[config.mk]
export PLATFORM = ihp-sg13g2
export DESIGN_NAME = bpt_scan_pipe_flat
export DESIGN_NICKNAME = d
export VERILOG_FILES = /design/src/rtl/bpt_scan_pipe_pkg.sv /design/src/rtl/bpt_scan_pipe_if.sv /design/src/rtl/bpt_scan_pipe_decode.sv /design/src/rtl/bpt_scan_pipe.sv /design/src/flat_wrapper.sv
export SDC_FILE = /design/constraint.sdc
export NUM_CORES = 1
export LEC_CHECK = 0
export BUFFER_PORTS_ARGS = -buffer_cell sg13g2_buf_2
export CORE_AREA = 18 18 119 162
export CTS_BUF_LIST = sg13g2_buf_8
export CTS_CLUSTER_DIAMETER = 80
export DETAILED_ROUTE_END_ITERATION = 7
export DIE_AREA = 0 0 137 180
export PLACE_DENSITY = 0.87
export SYNTH_ARGS = -nofsm -noshare
export SYNTH_HDL_FRONTEND = slang
export SYNTH_SLANG_ARGS = --single-unit
[constraint.sdc]
create_clock -name clk -period 2.1 [get_ports clk]
set_input_delay 0.315 -clock clk [delete_from_list [all_inputs] [get_ports clk]]
set_output_delay 0.315 -clock clk [all_outputs]
set_load 0.005 [all_outputs]
[src/rtl/bpt_scan_pipe_pkg.sv]
// Shared types and helpers for the bit-partition translator scan pipe.
// Holds the FSM state encoding and the leading-one locator used on word capture.
package bpt_scan_pipe_pkg;

  typedef enum logic [0:0] {
    BPT_IDLE = 1'b0,
    BPT_SCAN = 1'b1
  } bpt_state_e;

  // Widest search word the leading-one helper supports.
  localparam int unsigned BPT_MAX_W = 64;

  function automatic int bpt_clog2_min1(input int n);
    return (n > 1) ? $clog2(n) : 1;
  endfunction

  // One-hot position of the most significant set bit among the low 'width' bits;
  // bit 'width' is set when none of them is set.
  function automatic logic [BPT_MAX_W:0] lead_one_idx(input logic [BPT_MAX_W-1:0] word,
                                                      input int                   width);
    logic [BPT_MAX_W:0] oh;
    oh = '0;
    oh[7'(width)] = 1'b1;
    for (int i = 0; i < BPT_MAX_W; i++) begin
      if ((i < width) && word[6'(i)]) begin
        oh = '0;
        oh[7'(i)] = 1'b1;
      end
    end
    return oh;
  endfunction

endpackage

[src/rtl/bpt_scan_pipe_if.sv]
// Search-word input and partition-beat output bundle of bpt_scan_pipe.
// slave is the block's view, master the view of whatever drives and drains it.
interface bpt_scan_pipe_if #(
  parameter int W  = 16,
  parameter int B  = 8,
  parameter int NL = 1
);
  localparam int P   = W / B;
  localparam int PBW = (P > 1) ? $clog2(P) : 1;

  logic                   in_valid;
  logic                   in_ready;
  logic [W-1:0]           in_sword;
  logic                   out_valid;
  logic                   out_ready;
  logic [NL*B-1:0]        BPI;
  logic [NL*(2**B)-1:0]   data;
  logic [PBW-1:0]         part_base;
  logic                   last;
  logic [W:0]             LI;
  logic                   in_sw_pre;

  modport slave (
    input  in_valid, in_sword, out_ready,
    output in_ready, out_valid, BPI, data, part_base, last, LI, in_sw_pre
  );

  modport master (
    output in_valid, in_sword, out_ready,
    input  in_ready, out_valid, BPI, data, part_base, last, LI, in_sw_pre
  );

endinterface

[src/rtl/bpt_scan_pipe_decode.sv]
// Partition value to one-hot SRAM row select decoder (combinational).
module bpt_scan_pipe_decode #(
  parameter int B = 8
) (
  input  logic [B-1:0]      val_i,
  output logic [2**B-1:0]   onehot_o
);

  always_comb begin
    onehot_o         = '0;
    onehot_o[val_i]  = 1'b1;
  end

endmodule

[src/rtl/bpt_scan_pipe.sv]
// Bit-partition translator: captures a W-bit search word and emits its B-bit partitions NL per beat.
// Optional macro BPT_PRE_DETECT_EN enables the repeat-search flag (in_sw_pre); otherwise it is tied 0.
module bpt_scan_pipe
  import bpt_scan_pipe_pkg::*;
#(
  parameter int W  = 16,
  parameter int B  = 8,
  parameter int NL = 1
) (
  input  logic            clk,
  input  logic            rst_n,
  bpt_scan_pipe_if.slave  bus
);

  localparam int P      = W / B;
  localparam int NBEAT  = P / NL;
  localparam int BW     = bpt_clog2_min1(NBEAT);
  localparam int PBW    = bpt_clog2_min1(P);
  localparam int LANE_W = NL * B;
  localparam int ROWS   = 2 ** B;
  localparam logic [BW-1:0] LAST_BEAT = BW'(NBEAT - 1);

  generate
    if (W % B != 0) begin : g_bad_w
      $error("bpt_scan_pipe: W must be a multiple of B");
    end
    if (P % NL != 0) begin : g_bad_nl
      $error("bpt_scan_pipe: partition count must be a multiple of NL");
    end
    if (W > BPT_MAX_W) begin : g_bad_max
      $error("bpt_scan_pipe: W exceeds BPT_MAX_W");
    end
  endgenerate

  bpt_state_e       state_q;
  logic [BW-1:0]    beat_q;
  logic [W-1:0]     word_q;
  logic [W:0]       li_q;
  logic             pre_q;
  logic             live_q;

  logic             scan;
  logic             last_beat;
  logic             accept;
  logic [W:0]       li_d;
  logic             pre_d;
  logic [LANE_W-1:0] beat_words [NBEAT];
  logic [LANE_W-1:0] lanes;
  logic [ROWS-1:0]  row_oh [NL];

  assign scan      = (state_q == BPT_SCAN);
  assign last_beat = scan && (beat_q == LAST_BEAT);

  // live_q keeps in_ready low until the first edge after reset release.
  assign bus.in_ready = live_q && (!scan || (last_beat && bus.out_ready));
  assign accept       = bus.in_valid && bus.in_ready;

  assign li_d = (W+1)'(lead_one_idx(BPT_MAX_W'(bus.in_sword), W));

`ifdef BPT_PRE_DETECT_EN
  logic [W-1:0] prev_q;
  logic         prev_vld_q;

  always_ff @(posedge clk or negedge rst_n) begin
    if (!rst_n) begin
      prev_q     <= '0;
      prev_vld_q <= 1'b0;
    end else if (accept) begin
      prev_q     <= bus.in_sword;
      prev_vld_q <= 1'b1;
    end
  end

  assign pre_d = prev_vld_q && (bus.in_sword == prev_q);
`else
  assign pre_d = 1'b0;
`endif

  // Group the word into beat-sized slices so the beat counter selects a whole beat at once.
  genvar gi;
  generate
    for (gi = 0; gi < NBEAT; gi++) begin : g_beat
      assign beat_words[gi] = word_q[gi*LANE_W +: LANE_W];
    end
  endgenerate

  assign lanes = beat_words[beat_q];

  generate
    for (gi = 0; gi < NL; gi++) begin : g_lane
      bpt_scan_pipe_decode #(.B(B)) u_dec (
        .val_i    (lanes[gi*B +: B]),
        .onehot_o (row_oh[gi])
      );
      // Row select is only driven while a beat is on offer, so reset and idle show zero.
      assign bus.data[gi*ROWS +: ROWS] = scan ? row_oh[gi] : '0;
    end
  endgenerate

  assign bus.out_valid = scan;
  assign bus.BPI       = lanes;
  assign bus.part_base = PBW'(int'(beat_q) * NL);
  assign bus.last      = last_beat;
  assign bus.LI        = li_q;
  assign bus.in_sw_pre = pre_q;

  always_ff @(posedge clk or negedge rst_n) begin
    if (!rst_n) begin
      state_q <= BPT_IDLE;
      beat_q  <= '0;
      word_q  <= '0;
      li_q    <= '0;
      pre_q   <= 1'b0;
      live_q  <= 1'b0;
    end else begin
      live_q <= 1'b1;
      if (accept) begin
        state_q <= BPT_SCAN;
        beat_q  <= '0;
        word_q  <= bus.in_sword;
        li_q    <= li_d;
        pre_q   <= pre_d;
      end else if (scan && bus.out_ready) begin
        if (last_beat) begin
          state_q <= BPT_IDLE;
          beat_q  <= '0;
        end else begin
          beat_q <= beat_q + BW'(1);
        end
      end
    end
  end

endmodule

[src/flat_wrapper.sv]
// flat-port wrapper written by rule: the top's interface ports become plain ports
module bpt_scan_pipe_flat import bpt_scan_pipe_pkg::*;
#(
  parameter int W  = 16,
  parameter int B  = 8,
  parameter int NL = 1
)
  (clk, rst_n, bus_in_valid, bus_in_sword, bus_out_ready, bus_in_ready, bus_out_valid, bus_BPI, bus_data, bus_part_base, bus_last, bus_LI, bus_in_sw_pre);
  bpt_scan_pipe_if #(.W(W), .B(B), .NL(NL)) bus_i ();
  input  logic clk;
  input  logic rst_n;
  input wire logic [$bits(bus_i.in_valid)-1:0] bus_in_valid;
  input wire logic [$bits(bus_i.in_sword)-1:0] bus_in_sword;
  input wire logic [$bits(bus_i.out_ready)-1:0] bus_out_ready;
  output wire logic [$bits(bus_i.in_ready)-1:0] bus_in_ready;
  output wire logic [$bits(bus_i.out_valid)-1:0] bus_out_valid;
  output wire logic [$bits(bus_i.BPI)-1:0] bus_BPI;
  output wire logic [$bits(bus_i.data)-1:0] bus_data;
  output wire logic [$bits(bus_i.part_base)-1:0] bus_part_base;
  output wire logic [$bits(bus_i.last)-1:0] bus_last;
  output wire logic [$bits(bus_i.LI)-1:0] bus_LI;
  output wire logic [$bits(bus_i.in_sw_pre)-1:0] bus_in_sw_pre;
  assign bus_i.in_valid = bus_in_valid;
  assign bus_i.in_sword = bus_in_sword;
  assign bus_i.out_ready = bus_out_ready;
  assign bus_in_ready = bus_i.in_ready;
  assign bus_out_valid = bus_i.out_valid;
  assign bus_BPI = bus_i.BPI;
  assign bus_data = bus_i.data;
  assign bus_part_base = bus_i.part_base;
  assign bus_last = bus_i.last;
  assign bus_LI = bus_i.LI;
  assign bus_in_sw_pre = bus_i.in_sw_pre;
  bpt_scan_pipe #(.W(W), .B(B), .NL(NL)) u_core (.clk(clk), .rst_n(rst_n), .bus(bus_i));
endmodule
After elaboration in Yosys (flattened, before gate mapping)
Cells that the tools add are included.
{"block": "totals", "register_bits": 36, "in_bits": 20, "out_inout_bits": 286}
{"block": "op_classes", "n_lt_le_gt_ge": 3, "bitwise": 1, "n_mux": 28, "reduce_logical": 11, "addsub": 1}
{"op": "$mux 17", "count": 16}
{"op": "$mux 256", "count": 1}
{"op": "$mux 8", "count": 3}
{"op": "$lt 8x9->1 const B", "count": 1}
{"op": "$demux 1 s8", "count": 1}
{"op": "$ge 8x1->1 const B", "count": 1}
{"op": "$mux 1", "count": 7}
{"op": "$logic_and 1x1->1", "count": 6}
{"op": "$reduce_bool 2->1", "count": 2}
{"op": "$ge 2x2->1 const B", "count": 1}
{"op": "$not 1->2", "count": 1}
{"op": "$reduce_and 2->1", "count": 1}
{"op": "$add 1x1->1 const B", "count": 1}
{"op": "$logic_not 1->1", "count": 1}
{"op": "$logic_or 1x1->1", "count": 1}

Logic depth before layout (Yosys ltp)
Gate-level depths: netlist of run 1.
{"block": "logic_depth", "ltp_word": 16, "ltp_mapped": 8}

By module
From an unflattened synthesis of run 1, not the netlist that was laid out.
{"block": "hier_totals", "cells_unflattened": 816, "hier_area_um2": 10284.0}
{"module": "bpt_scan_pipe", "cells_per_inst": 432, "seq_area_each_um2": 1714.6, "area_per_inst_um2": 5388.8, "n_inst": 1}
{"module": "bpt_scan_pipe_decode", "cells_per_inst": 384, "seq_area_each_um2": 0.0, "area_per_inst_um2": 4895.3, "n_inst": 1}

Least setup slack after synthesis of run 1
No wires, ideal clock.
{"block": "synth_path", "path_type": "register to output", "from": "register u_core.beat_q", "to": "output port bus_data[220]", "path_slack_ns": 0.853, "stages_incl_launch_ff": 8, "arrival_ns": 0.932, "required_ns": 1.785, "path_buffers": 3, "path_cell_list": "dfrbpq_1 buf_16 nand2b_2 o21ai_1 buf_8 buf_16 nand3_1 nor2_1"}
{"block": "synth_between", "elab_chain_cells": 9}
{"item": "from (decl)", "line_no": "bpt_scan_pipe.sv:36", "text": "logic [BW-1:0] beat_q;"}
{"item": "from (signal assigned)", "line_no": "bpt_scan_pipe.sv:128", "text": "beat_q <= beat_q + BW'(1);"}
{"item": "$not 1->2 (not written as such) *", "line_no": "bpt_scan_pipe.sv:87", "text": "assign lanes = beat_words[beat_q];"}
{"item": "$mux 8 (not written as such) * (3 in a row)", "line_no": "bpt_scan_pipe.sv:87"}
{"item": "$lt 8x9->1 (not written as such) / $ge 8x1->1 (equally long branches)", "line_no": "bpt_scan_pipe_decode.sv:11", "text": "onehot_o[val_i] = 1'b1;"}
{"item": "$logic_and 1x1->1 (not written as such)", "line_no": "bpt_scan_pipe_decode.sv:11"}
{"item": "$mux 1 (not written as such)", "line_no": "bpt_scan_pipe_decode.sv:11"}
{"item": "$demux 1 s8 *", "line_no": "bpt_scan_pipe_decode.sv:11"}
{"item": "$mux 256 *", "line_no": "bpt_scan_pipe.sv:96", "text": "assign bus.data[gi*ROWS +: ROWS] = scan ? row_oh[gi] : '0;"}
{"item": "to (decl)", "line_no": "flat_wrapper.sv:18", "text": "output wire logic [$bits(bus_i.data)-1:0] bus_data;"}
Mark *: on every way between the ends. The rest lies on a longest branch, timed or not. The select of a mux whose other input is x is not followed.

Worst setup path in the final report of run 1
{"block": "layout_path", "from": "register u_core.beat_q", "to": "output port bus_data[200]"}
Same word-level chain as after synthesis.

==> results, run 1 <==
- The H-tree generated during clock tree synthesis spans 3 levels.
- Synthesis produced a netlist whose cell count is 584.
- The pre-CTS setup slack is 0.327 ns.
- Cells with a size suffix above 1 make up 35.4% of the layout.
- After global routing the overflow that remains totals 0.
- The total count of hold-check failures in the final report is 0.
- The count of boundary I/O pins is 306.
- The biggest cell delay along the critical path is 0.23 ns.
- From synthesis to final layout, the design area changed by 41.5%.
- The standard cell with the maximum stage delay on the critical path is sg13g2_dfrbpq_1.
- The horizontal die dimension is 137 um.
- After clock tree synthesis, the clock-pin slew on the worst setup and hold paths is 0.03 ns.
- The number of buffers created by CTS is 9.
- In this run, synthesis produced a sequential element count of 35.
- The critical path is of the reg2out type.
- The count of synthesis-stage warnings from yosys is 1.
- The total power density per cell area is 401 nW/um^2.
- Summed over its instances, the top area cell type makes up 29.1% of the synthesized netlist area.
- Averaged over all synthesized cells, the footprint is 11.4 um^2.
- The overall track demand over capacity in global routing is 13.4%.
- At the pin with the least slew margin, the transition time is 0.403 ns.
- The fraction of power spent switching nets is 42.9%.
- The placeable core area is 14000 um^2.
- Sequential cells account for 34.0% of the total power.
- The remaining antenna violation count after routing is 0.
- The average wire length per cell after detail routing is 27.6 um.
- The run finished with clean final reports.
- The internal portion of the total power is 2170 uW.
- The number of inserted diodes is 0.
- The mapped netlist covers 6690 um^2.
- The number of global-route vias before repair was 4872.
- Sequential cells were found to cover 25.6% of the synthesized design area.
- STA classifies the critical path startpoint as a flip-flop.
- The worst min-delay path class is reg2reg.
- The beginning of the worst register-to-register path is u_core.beat_q.
- The data arrival time of the critical path is 1.67 ns.
- The die covers 24700 um^2.
- In this run, the number of DRC markers left after iteration 0 of detailed routing was 320.
- The share of the clock period used by the worst path after layout is 94.3%.
- The setup clock skew after layout is 0.00265 ns.
- VDD sags by at most 8.44 mV.
- The number of detailed-routing iterations run before antenna repair is 5.
- Combinational cells account for 52.9% of the total power.
- The number of vias after detailed routing is 5193.
- The later pin in the worst-skew pair is clocked with a latency of 0.16 ns.
- The worst setup path startpoint is u_core.beat_q.
- In this run the most critical hold path is launched from u_core.bus.LI[14].
- The post-route total power is 3800 uW.
- The post-detailed-route via-to-cell ratio is 5.56.
- The clock net sink count is 35.
- The cts-stage hold buffer count is 0.
- The post-synthesis cell type count is 30.
- For the worst setup path, the data required time is 1.78 ns.
- The maximum number of pins on one net before global-route repair is 9.
- Once the floorplan was initialized, standard cells occupied 47.7% of the core.
- The switching component of the power is 1630 uW.
- The library cell with the largest summed area after synthesis is sg13g2_nor2_1.
- Row generation in the floorplan step produced 37 rows.
- The post-detailed-route DRC marker count is 0.
- The cell area after placement is 9170 um^2.
- TritonCTS built the clock tree.
- The first global-routing pass estimated 37300 um of wire.
- The inserted tap cell count is 0.
- In this run the vertical extent of the chip is 180 um.
- The number of antenna violations at the first check in global routing is 0.
- After synthesis, the cell types taking the most area are sg13g2_nor2_1 (29%), sg13g2_dfrbpq_1 (26%), sg13g2_nand3_1 (9.9%), sg13g2_o21ai_1 (5.6%), sg13g2_buf_2 (4.5%).
- The count of final setup violators is 0.
- Counting along the longest clock path gives a buffer depth of 2.
- The highest clock rate is 505 MHz.
- Traced cell by cell, the critical path runs through buf_1 -> buf_1 -> or2_1 -> o21ai_1 -> buf_1 -> nand3_1 -> nor2_1 -> buf_2.
- When the netlist entered floorplanning its net count stood at 604.
- After the last flow step, the layout net total stands at 951.
- The tool flagged a number of max-cap violations equal to 0.
- Measured against its own limit, the worst slew margin works out to 83.9%.
- After detailed routing, the total wire length is 25800 um.
- The number of buffers added on ports is 304.
- The final count of pins violating max slew is 0.
- The cell family contributing the most delay on the critical path is buffers and inverters.
- The number of max-fanout violations in the final report is 0.
- The final instance area is 9460 um^2.
- The portion of total power attributed to the clock network is 13.0%.
- The cell sitting at the root of the clock tree is a sg13g2_buf_8.
- The cell repeated most along the worst path is sg13g2_buf_1.
- The final period demand of the worst path is 1.98 ns.
- Detailed placement ended at an HPWL of 22200 um.
- Routability-driven placement finished with a final weighted congestion of 0.665.
- The leakage power total is 0.331 uW.
- The category of the worst setup path capture point is a primary output.
- The number of buffer and inverter instances along the worst setup path is 4.
- The worst setup slack after layout is 0.120 ns.
- Of all nets on the critical path, the largest fanout is 8.
[layout by cell type, fill, tap and decap left out, drive strengths merged, types with 7 or more instances in the layout]
| master | instances |
|---|---|
| buf | 411 |
| dfrbpq | 35 |
| inv | 18 |
| mux2 | 9 |
| nand2 | 32 |
| nand3 | 73 |
| nand3b | 10 |
| nor2 | 268 |
| nor3 | 7 |
| o21ai | 41 |
[power groups by stage]
stage / clock [uW] / combinational (uW) / sequential [uW]
floorplan: 0 / 1800 / 1260
global placement: 0 / 1900 / 1290
detailed placement: 0 / 1930 / 1300
CTS: 501 / 1950 / 1290
global route: 528 / 2190 / 1320
finish: 495 / 2010 / 1290
[cells in the mapped netlist]
library cell / number
sg13g2_mux2_1: 9
sg13g2_buf_4: 12
sg13g2_nor2_1: 268
sg13g2_buf_2: 33
sg13g2_a22oi_1: 1
sg13g2_nand2_1: 32
sg13g2_buf_16: 6
sg13g2_nor4_2: 1
sg13g2_a21o_1: 5
sg13g2_and3_1: 1
sg13g2_tielo: 1
sg13g2_nor4_1: 1
sg13g2_nand3_1: 73
sg13g2_nor2b_1: 3
sg13g2_nand2b_1: 3
sg13g2_a21oi_1: 1
sg13g2_nor3_1: 7
sg13g2_inv_1: 13
sg13g2_o21ai_1: 41
sg13g2_dfrbpq_1: 35
sg13g2_or2_1: 3
sg13g2_tiehi: 1
sg13g2_nand3b_1: 10
sg13g2_or3_1: 1
sg13g2_nand4_1: 1
sg13g2_buf_8: 9
sg13g2_nand2b_2: 3
sg13g2_and2_1: 3
sg13g2_xnor2_1: 1
sg13g2_buf_1: 6
[logic make-up after synthesis]
logic type | count (synthesis) | share of synthesized area, %
buf+inv | 79 | 16.0
other cells | 2 | 0.217
mux | 9 | 2.44
compound gates | 48 | 6.81
simple gates | 410 | 48.6
xor+xnor | 1 | 0.217
flops | 35 | 25.6
[state kept, by name (all words and copies together), names as in the netlist]
signal,count
u_core.bus.LI,17
u_core.word_q,15
u_core.bus.out_valid,1
u_core.beat_q,1
u_core.live_q,1
[through the flow]
| stage | TNS (ns) | std cells | utilization [%] | hold slack, ns |
|---|---|---|---|---|
| after detailed placement | 0 | 915 | 65.3 | 0.279 |
| after CTS | 0 | 929 | 67.0 | 0.286 |
| after floorplan | 0 | 584 | - | 0.270 |
| after global routing | -0.000229 | 934 | 67.4 | 0.302 |
| final | 0 | 934 | 67.4 | 0.284 |
| after global placement | 0 | 915 | 65.3 | 0.272 |
[path summary, 6_finish.rpt]
check | end | slack, ns | cells past startpoint
setup / recovery | bus_data[200] | 0.12 | 8
hold / removal | u_core.bus.LI[14] | 0.28 | 2
setup reg to reg | u_core.bus.LI[13] | 0.70 | 7
hold reg to reg | u_core.bus.LI[14] | 0.28 | 2
max in group asynchronous | u_core.word_q[4] | 1.25 | 3
min in group asynchronous | u_core.bus.LI[1] | 0.37 | 1
[routing by layer]
| layer | global-route usage, % | vias to the layer above | wire [um] |
|---|---|---|---|
| Metal5 | 0 | - | 0 |
| Metal4 | 0.149 | 0 | 927 |
| Metal3 | 23.5 | 181 | 13100 |
| Metal2 | 30.9 | 2446 | 11700 |
| Metal1 | - | 2566 | - |
[worst reg2reg max path: cells and delay by family, from the launching register on]
kind	cells	stage delay (ns)
flip-flops	1	0.25
AO/OA/AOI/OAI	2	0.31
AND/OR/NAND/NOR	2	0.27
buffers and inverters	3	0.46
[repair_timing]
| item | CTS | global route |
|---|---|---|
| endpoints found under the hold margin | 0 | 0 |
| setup buffers | 0 | 5 |
| gates resized for setup | 0 | 0 |
| setup endpoints to repair | 0 | 7 |
[cell type report]
type / count / area, um^2
flip-flops and latches: 35 / 1710
clock buffers: 9 / 212
clock inverters: 5 / 27.2
multi-input cells: 468 / 3880
repair buffers: 402 / 3530
fillers: 827 / 4570
tie cells: 2 / 14.5
inverters: 13 / 70.8
Note: power is estimated with default switching activity, not from simulation.
==> run 2: changes to the inputs <==
--- a/config.mk
+++ b/config.mk
@@ -6,11 +6,11 @@
 export NUM_CORES = 1
 export LEC_CHECK = 0
 export BUFFER_PORTS_ARGS = -buffer_cell sg13g2_buf_2
-export CORE_AREA = 18 18 119 162
+export CORE_AREA = 20 20 121 164
 export CTS_BUF_LIST = sg13g2_buf_8
 export CTS_CLUSTER_DIAMETER = 80
 export DETAILED_ROUTE_END_ITERATION = 7
-export DIE_AREA = 0 0 137 180
+export DIE_AREA = 0 0 141 184
 export PLACE_DENSITY = 0.87
 export SYNTH_ARGS = -nofsm -noshare
 export SYNTH_HDL_FRONTEND = slang
==> results, run 2 (synthesized netlist as in run 1, its figures left out) <==
- The total count of hold-check failures in the final report came to 0.
- The TritonCTS clock tree is built.
- The HPWL after detailed placement is 22500 um.
- For this design, the slowest cell found on the critical path is sg13g2_nand3_1.
- The number of buffer and inverter instances along the worst setup path is 4.
- The horizontal die dimension is 141 um.
- The number of global-route vias before repair came to 4853.
- The number of clock buffers added by TritonCTS is 9.
- The number of detailed-routing iterations run before antenna repair is 4.
- Headroom to the max-slew limit came out at 87.0%.
- Of the available clock period, the critical path in the final layout requires 92.3%.
- The count of boundary I/O pins is 306.
- Detailed routing inserted a total of 5228 vias.
- The finished cells cover 9410 um^2.
- The final period demand of the worst path is 1.94 ns.
- The data required time at the worst endpoint is 1.78 ns.
- Clock-pin slew was measured on the worst setup and hold paths at 0.03 ns.
- The number of max-fanout violations in the final report came to 0.
- The sum of routed wire length over all layers is 26100 um.
- The weighted congestion at the end of routability-driven global placement is 0.633.
- After the first detailed-routing iteration, the DRC count stood at 312.
- The die covers 25900 um^2.
- The total power density per cell area is 399 nW/um^2.
- Clock skew on the completed layout was measured at 0.00281 ns.
- Of all nets on the critical path, the largest fanout is 8.
- The post-cts gate resize count is 0.
- Leaving out fill and tap cells, the most frequent cell in the layout is sg13g2_buf_2.
- The critical path start-end classification is reg2out.
- The number of antenna diodes in the final layout is 0.
- The leakage power total is 0.343 uW.
- Once the floorplan was initialized, standard cells occupied 47.4% of the core.
- The slew of the pin with the lowest slew margin is 0.326 ns.
- Entering global routing, the biggest net connects 9 pins.
- The flow ran to the end, and the final reports show no timing, DRC or antenna violations.
- The finished layout holds 930 standard cells, fillers aside.
- The average wire length per cell after detail routing is 28.0 um.
- The biggest cell delay along the critical path is 0.25 ns.
- The clock latency at the later pin of the worst-skew pair is 0.17 ns.
- In this run the number of H-tree levels came out at 3.
- Traced cell by cell, the critical path runs through buf_1 -> buf_1 -> nand3_1 -> o21ai_1 -> buf_1 -> nand3_1 -> nor2_1 -> buf_2.
- The final count of pins violating max slew is 0.
- At the end of the flow, the number of nets in the layout was 947.
- Counting the fill cells in the layout gives 813.
- The category of the worst setup path capture point is a primary output.
- Across the VDD grid, the largest voltage drop is 6.29 mV.
- By instance count, the cell type seen most on the critical path is sg13g2_buf_1.
- The data arrival time of the critical path is 1.62 ns.
- The cell area after placement is 9170 um^2.
- Buffers inserted to repair hold after CTS numbered 0.
- Setup repair after global routing left no endpoint under its margin.
- The worst min-delay path class is reg2reg.
- The number of antenna violations at the first check in global routing is 0.
- The fraction of layout instances using a drive strength above 1 is 34.8%.
- Grouping stages by cell kind, the critical path spends the most delay in buffers and inverters.
- The remaining antenna violation count after routing is 0.
- The overall track demand over capacity in global routing is 12.9%.
- The register with the most flip-flops in the layout has 17 of them.
- The post-detailed-route via-to-cell ratio is 5.62.
- The total overflow reported by the global router is 0.
- Port buffering added 304 buffers.
- In this run, placement finished with an instance count of 916.
- From synthesis to final layout, the design area changed by 40.7%.
- The number of max-cap violations is 0.
- The die is 184 um tall.
- Before CTS, the worst setup slack after placement is 0.378 ns.
- The clock drives 35 sinks.
- The number of core rows is 37.
- The post-route total power is 3750 uW.
- The placeable core area is 14100 um^2.
- The flow inserted 0 tap cells.
- In this run the post-CTS setup repair buffer count came out at 0.
- For this run, the top clock speed supported by timing is 516 MHz.
- In the routed design, unresolved DRC markers number 0.
- The master cell of the clock root buffer is sg13g2_buf_8.
- The summed negative setup slack over all endpoints is 0 ns.
- The worst setup slack after layout is 0.162 ns.
- No sink is reached through more buffers than the 2 on the longest clock path.
- The first global-routing pass estimated 36800 um of wire.
- Setup violations remaining at the end of the flow were counted as 0.
- STA classifies the critical path startpoint as a flip-flop.
- The library cells used most frequently in the layout, excluding fill and tap cells, are sg13g2_buf_2 (309), sg13g2_nor2_1 (268), sg13g2_buf_1 (87).
## run 2: changes by cell type in the layout (fill, tap and decap cells not counted)
cell | previous run | this run
sg13g2_buf_4 | 2 | 0
sg13g2_buf_1 | 84 | 87
sg13g2_buf_2 | 314 | 309
## run 2: stage by stage
step	util, %	hold WS, ns
after floorplan	-	0.270
after global placement	65.0	0.272
after detailed placement	65.0	0.278
after CTS	66.7	0.285
after global routing	66.7	0.296
final	66.7	0.284
## run 2: area by class of cell
| type | instances | area (um^2) | share of cell area [%] |
|---|---|---|---|
| tie | 2 | 14.5 | 0.154 |
| clock inverter | 5 | 27.2 | 0.289 |
| sequential | 35 | 1710 | 18.2 |
| inverter | 13 | 70.8 | 0.752 |
| clock buffer | 9 | 212 | 2.26 |
| multi-input combinational | 468 | 3880 | 41.3 |
| timing repair buffer | 398 | 3480 | 37.0 |
## run 2: per-layer routing
metal | up-vias | GRT usage (%) | routed length (um)
Metal5 | - | 0.209 | 122
Metal1 | 2561 | - | -
Metal2 | 2479 | 29.3 | 11300
Metal3 | 182 | 22.6 | 13600
Metal4 | 6 | 0.252 | 1000
## run 2: final timing paths
kind / start / to / slack [ns] / cells past startpoint
setup / recovery: u_core.beat_q / bus_data[210] / 0.16 / 8
hold / removal: u_core.bus.LI[6] / u_core.bus.LI[6] / 0.28 / 2
setup reg to reg: u_core.beat_q / u_core.bus.LI[15] / 0.47 / 7
hold reg to reg: u_core.bus.LI[6] / u_core.bus.LI[6] / 0.28 / 2
max in group asynchronous: rst_n / u_core.bus.LI[11] / 1.22 / 3
min in group asynchronous: rst_n / u_core.bus.LI[8] / 0.37 / 1
## run 2: power breakdown
part	total [uW]	switching, uW	internal (uW)
clock	498	177	321
sequential	1290	126	1160
combinational	1970	1310	662
total	3750	1610	2140
## run 2: worst reg2reg max path, stage delays in order (launching register included)
cell and delay (ns):
sg13g2_dfrbpq_1 0.23, sg13g2_buf_1 0.17, sg13g2_buf_1 0.15, sg13g2_nand2_1 0.11, sg13g2_a21oi_1 0.30, sg13g2_buf_1 0.20
sg13g2_buf_1 0.18, sg13g2_mux2_1 0.19
==> run 3: changes to the inputs <==
--- a/config.mk
+++ b/config.mk
@@ -5,13 +5,13 @@
 export SDC_FILE = /design/constraint.sdc
 export NUM_CORES = 1
 export LEC_CHECK = 0
-export BUFFER_PORTS_ARGS = -buffer_cell sg13g2_buf_2
-export CORE_AREA = 20 20 121 164
+export CORE_AREA = 20 20 131 177
 export CTS_BUF_LIST = sg13g2_buf_8
 export CTS_CLUSTER_DIAMETER = 80
 export DETAILED_ROUTE_END_ITERATION = 7
-export DIE_AREA = 0 0 141 184
-export PLACE_DENSITY = 0.87
+export DIE_AREA = 0 0 151 197
+export DONT_BUFFER_PORTS = 1
+export PLACE_DENSITY = 0.53
 export SYNTH_ARGS = -nofsm -noshare
 export SYNTH_HDL_FRONTEND = slang
 export SYNTH_SLANG_ARGS = --single-unit
==> results, run 3 (synthesized netlist as in run 1, its figures left out) <==
- The highest clock rate is 517 MHz.
- TritonCTS built the clock tree.
- The maximum net fanout on the critical path is 8.
- The later pin in the worst-skew pair is clocked with a latency of 0.17 ns.
- The placed instances occupy a cell area of 6360 um^2.
- The HPWL after detailed placement is 20000 um.
- Relative to the synthesized area, the layout overhead comes to 2.96%.
- The clock net sink count is 35.
- The net count of the finished layout is 652.
- In this run, flip-flops and latches consume 34.2% of the power.
- The final route contains 4135 vias.
- After clock tree synthesis, the clock-pin slew on the worst setup and hold paths is 0.03 ns.
- Routability-driven placement finished with a final weighted congestion of 0.608.
- At the worst endpoint, the arrival time is 1.62 ns.
- The fraction of layout instances using a drive strength above 1 is 7.72%.
- The number of max-fanout violations in the final report came to 0.
- The number of clock buffers added by TritonCTS is 9.
- The final instance area is 6880 um^2.
- Subtracting the final worst setup slack from the clock period gives 1.93 ns.
- The maximum number of pins on one net before global-route repair is 36.
- After floorplanning, the core was sized to cover 16700 um^2.
- The post-detailed-route via-to-cell ratio is 6.51.
- The post-detailed-route DRC marker count is 0.
- The run finished with clean final reports.
- The count of final setup violators is 0.
- The remaining antenna violation count after routing is 0.
- The cts-stage hold buffer count is 0.
- During I/O placement, the number of pins put on the boundary was 306.
- The maximum count of clock buffers along a single path is 2.
- The leakage power total is 0.628 uW.
- The total count of hold-check failures in the final report is 0.
- For the pin with the worst max-slew slack, the measured transition is 0.370 ns.
- The total overflow reported by the global router is 0.
- The switching component of the power is 1650 uW.
- The number of flip-flops under the largest register name is 17.
- The post-route total power is 3790 uW.
- The worst-case vdd ir drop is 7.16 mV.
- The cell-internal power is 2150 uW.
- The worst setup path is of the reg2out kind.
- The overall track demand over capacity in global routing is 9.60%.
- The number of buffers added on ports is 0.
- The initial detailed-routing violation count is 218.
- In the layout the commonest cells are sg13g2_nor2_1 (265), sg13g2_nand3_1 (73), sg13g2_buf_1 (70).
- The worst min-delay path class is in2async.
- The number of global-route vias before repair is 3724.
- The overall die area is 29700 um^2.
- The total power density per cell area is 551 nW/um^2.
- On the final layout, the worst clock skew is 0.00133 ns.
- The floorplan has 40 rows.
- The number of detailed-routing iterations run before antenna repair is 4.
- The final count of pins violating max slew is 0.
- The fraction of power spent switching nets is 43.4%.
- The portion of total power attributed to the clock network is 13.3%.
- The horizontal die dimension is 151 um.
- The inserted tap cell count is 0.
- The CTS H-tree depth is 3.
- Summed over all layers, the routed wires come to 23400 um.
- The number of antenna violations at the first check in global routing is 0.
- STA puts the critical path data required time at 1.78 ns.
- The number of inserted diodes is 0.
- The number of max-cap violations is 0.
- The average wire length per cell after detail routing is 36.9 um.
- The category of the worst setup path capture point is a primary output.
- The initial cell density of the core is 40.1%.
- The tree is rooted in a sg13g2_buf_8.
- The filler cell count is 1116.
- The most common cell after layout, fill and taps aside is sg13g2_nor2_1.
- Headroom to the max-slew limit came out at 85.3%.
- STA classifies the critical path startpoint as a flip-flop.
- The floorplan step set the die height to 197 um.
- The combinational cell fraction of total power is 52.5%.
- The global-route wire length before repair is 31100 um.
- The share of the clock period used by the worst path after layout is 92.1%.
[run 3: layout make-up]
type                            count  area (um^2)  area share [%]
Multi-Input combinational cell    468         3900            56.6
Sequential cell                    35         1710            24.9
Timing Repair Buffer              103          949            13.8
Clock buffer                        9          212            3.08
Inverter                           13         70.8            1.03
Clock inverter                      5         27.2           0.395
Tie cell                            2         14.5           0.211
[run 3: power by group through the flow]
stage / clock, uW / sequential (uW) / combinational [uW]
CTS: 516 / 1300 / 1850
finish: 505 / 1300 / 1990
global route: 544 / 1320 / 2200
global placement: 0 / 1300 / 1810
detailed placement: 0 / 1310 / 1840
floorplan: 0 / 1260 / 1800
[run 3: worst max-delay path: stages (launching register included)]
cell	delay (ns)
sg13g2_dfrbpq_1	0.24
sg13g2_buf_1	0.17
sg13g2_nand2b_1	0.13
sg13g2_nor2_1	0.05
sg13g2_o21ai_1	0.27
sg13g2_buf_8	0.17
sg13g2_buf_1	0.14
sg13g2_buf_1	0.19
sg13g2_nor2_1	0.10
[run 3: through the flow]
step                      setup slack, ns  std cells  hold slack, ns  utilization (%)  setup TNS [ns]
after floorplan                     0.853        584           0.270                -               0
after global placement              0.236        599           0.296             38.1               0
after detailed placement            0.175        599           0.300             38.1               0
after CTS                          0.0382        613           0.231             39.5               0
after global routing              -0.0252        635           0.230             41.2         -0.0520
final                               0.167        635           0.240             41.2               0
[run 3: what timing repair did]
item / CTS / global route
pin swaps: 0 / 6
endpoints found under the setup margin: 14 / 115
gates resized for setup: 1 / 5
setup buffers: 0 / 22
[run 3: final timing paths]
check	from	to	slack, ns	cells past startpoint
setup / recovery	u_core.beat_q	bus_data[35]	0.17	8
hold reg to reg	u_core.bus.LI[4]	u_core.bus.LI[4]	0.30	2
min in group clk	bus_in_sword[3]	u_core.word_q[3]	0.24	2
hold / removal	rst_n	u_core.live_q	0.24	0
setup reg to reg	u_core.beat_q	u_core.bus.LI[0]	0.67	6
max in group asynchronous	rst_n	u_core.bus.LI[4]	1.82	0
[run 3: layer usage]
metal | vias up | part of all wire (%) | global-route usage, % | wire length (um)
Metal5 | - | 0.060 | 0 | 14
Metal4 | 4 | 2.8 | 0.136 | 645
Metal3 | 156 | 48 | 15.1 | 11200
Metal2 | 2005 | 49 | 24.0 | 11500
Metal1 | 1970 | - | - | -
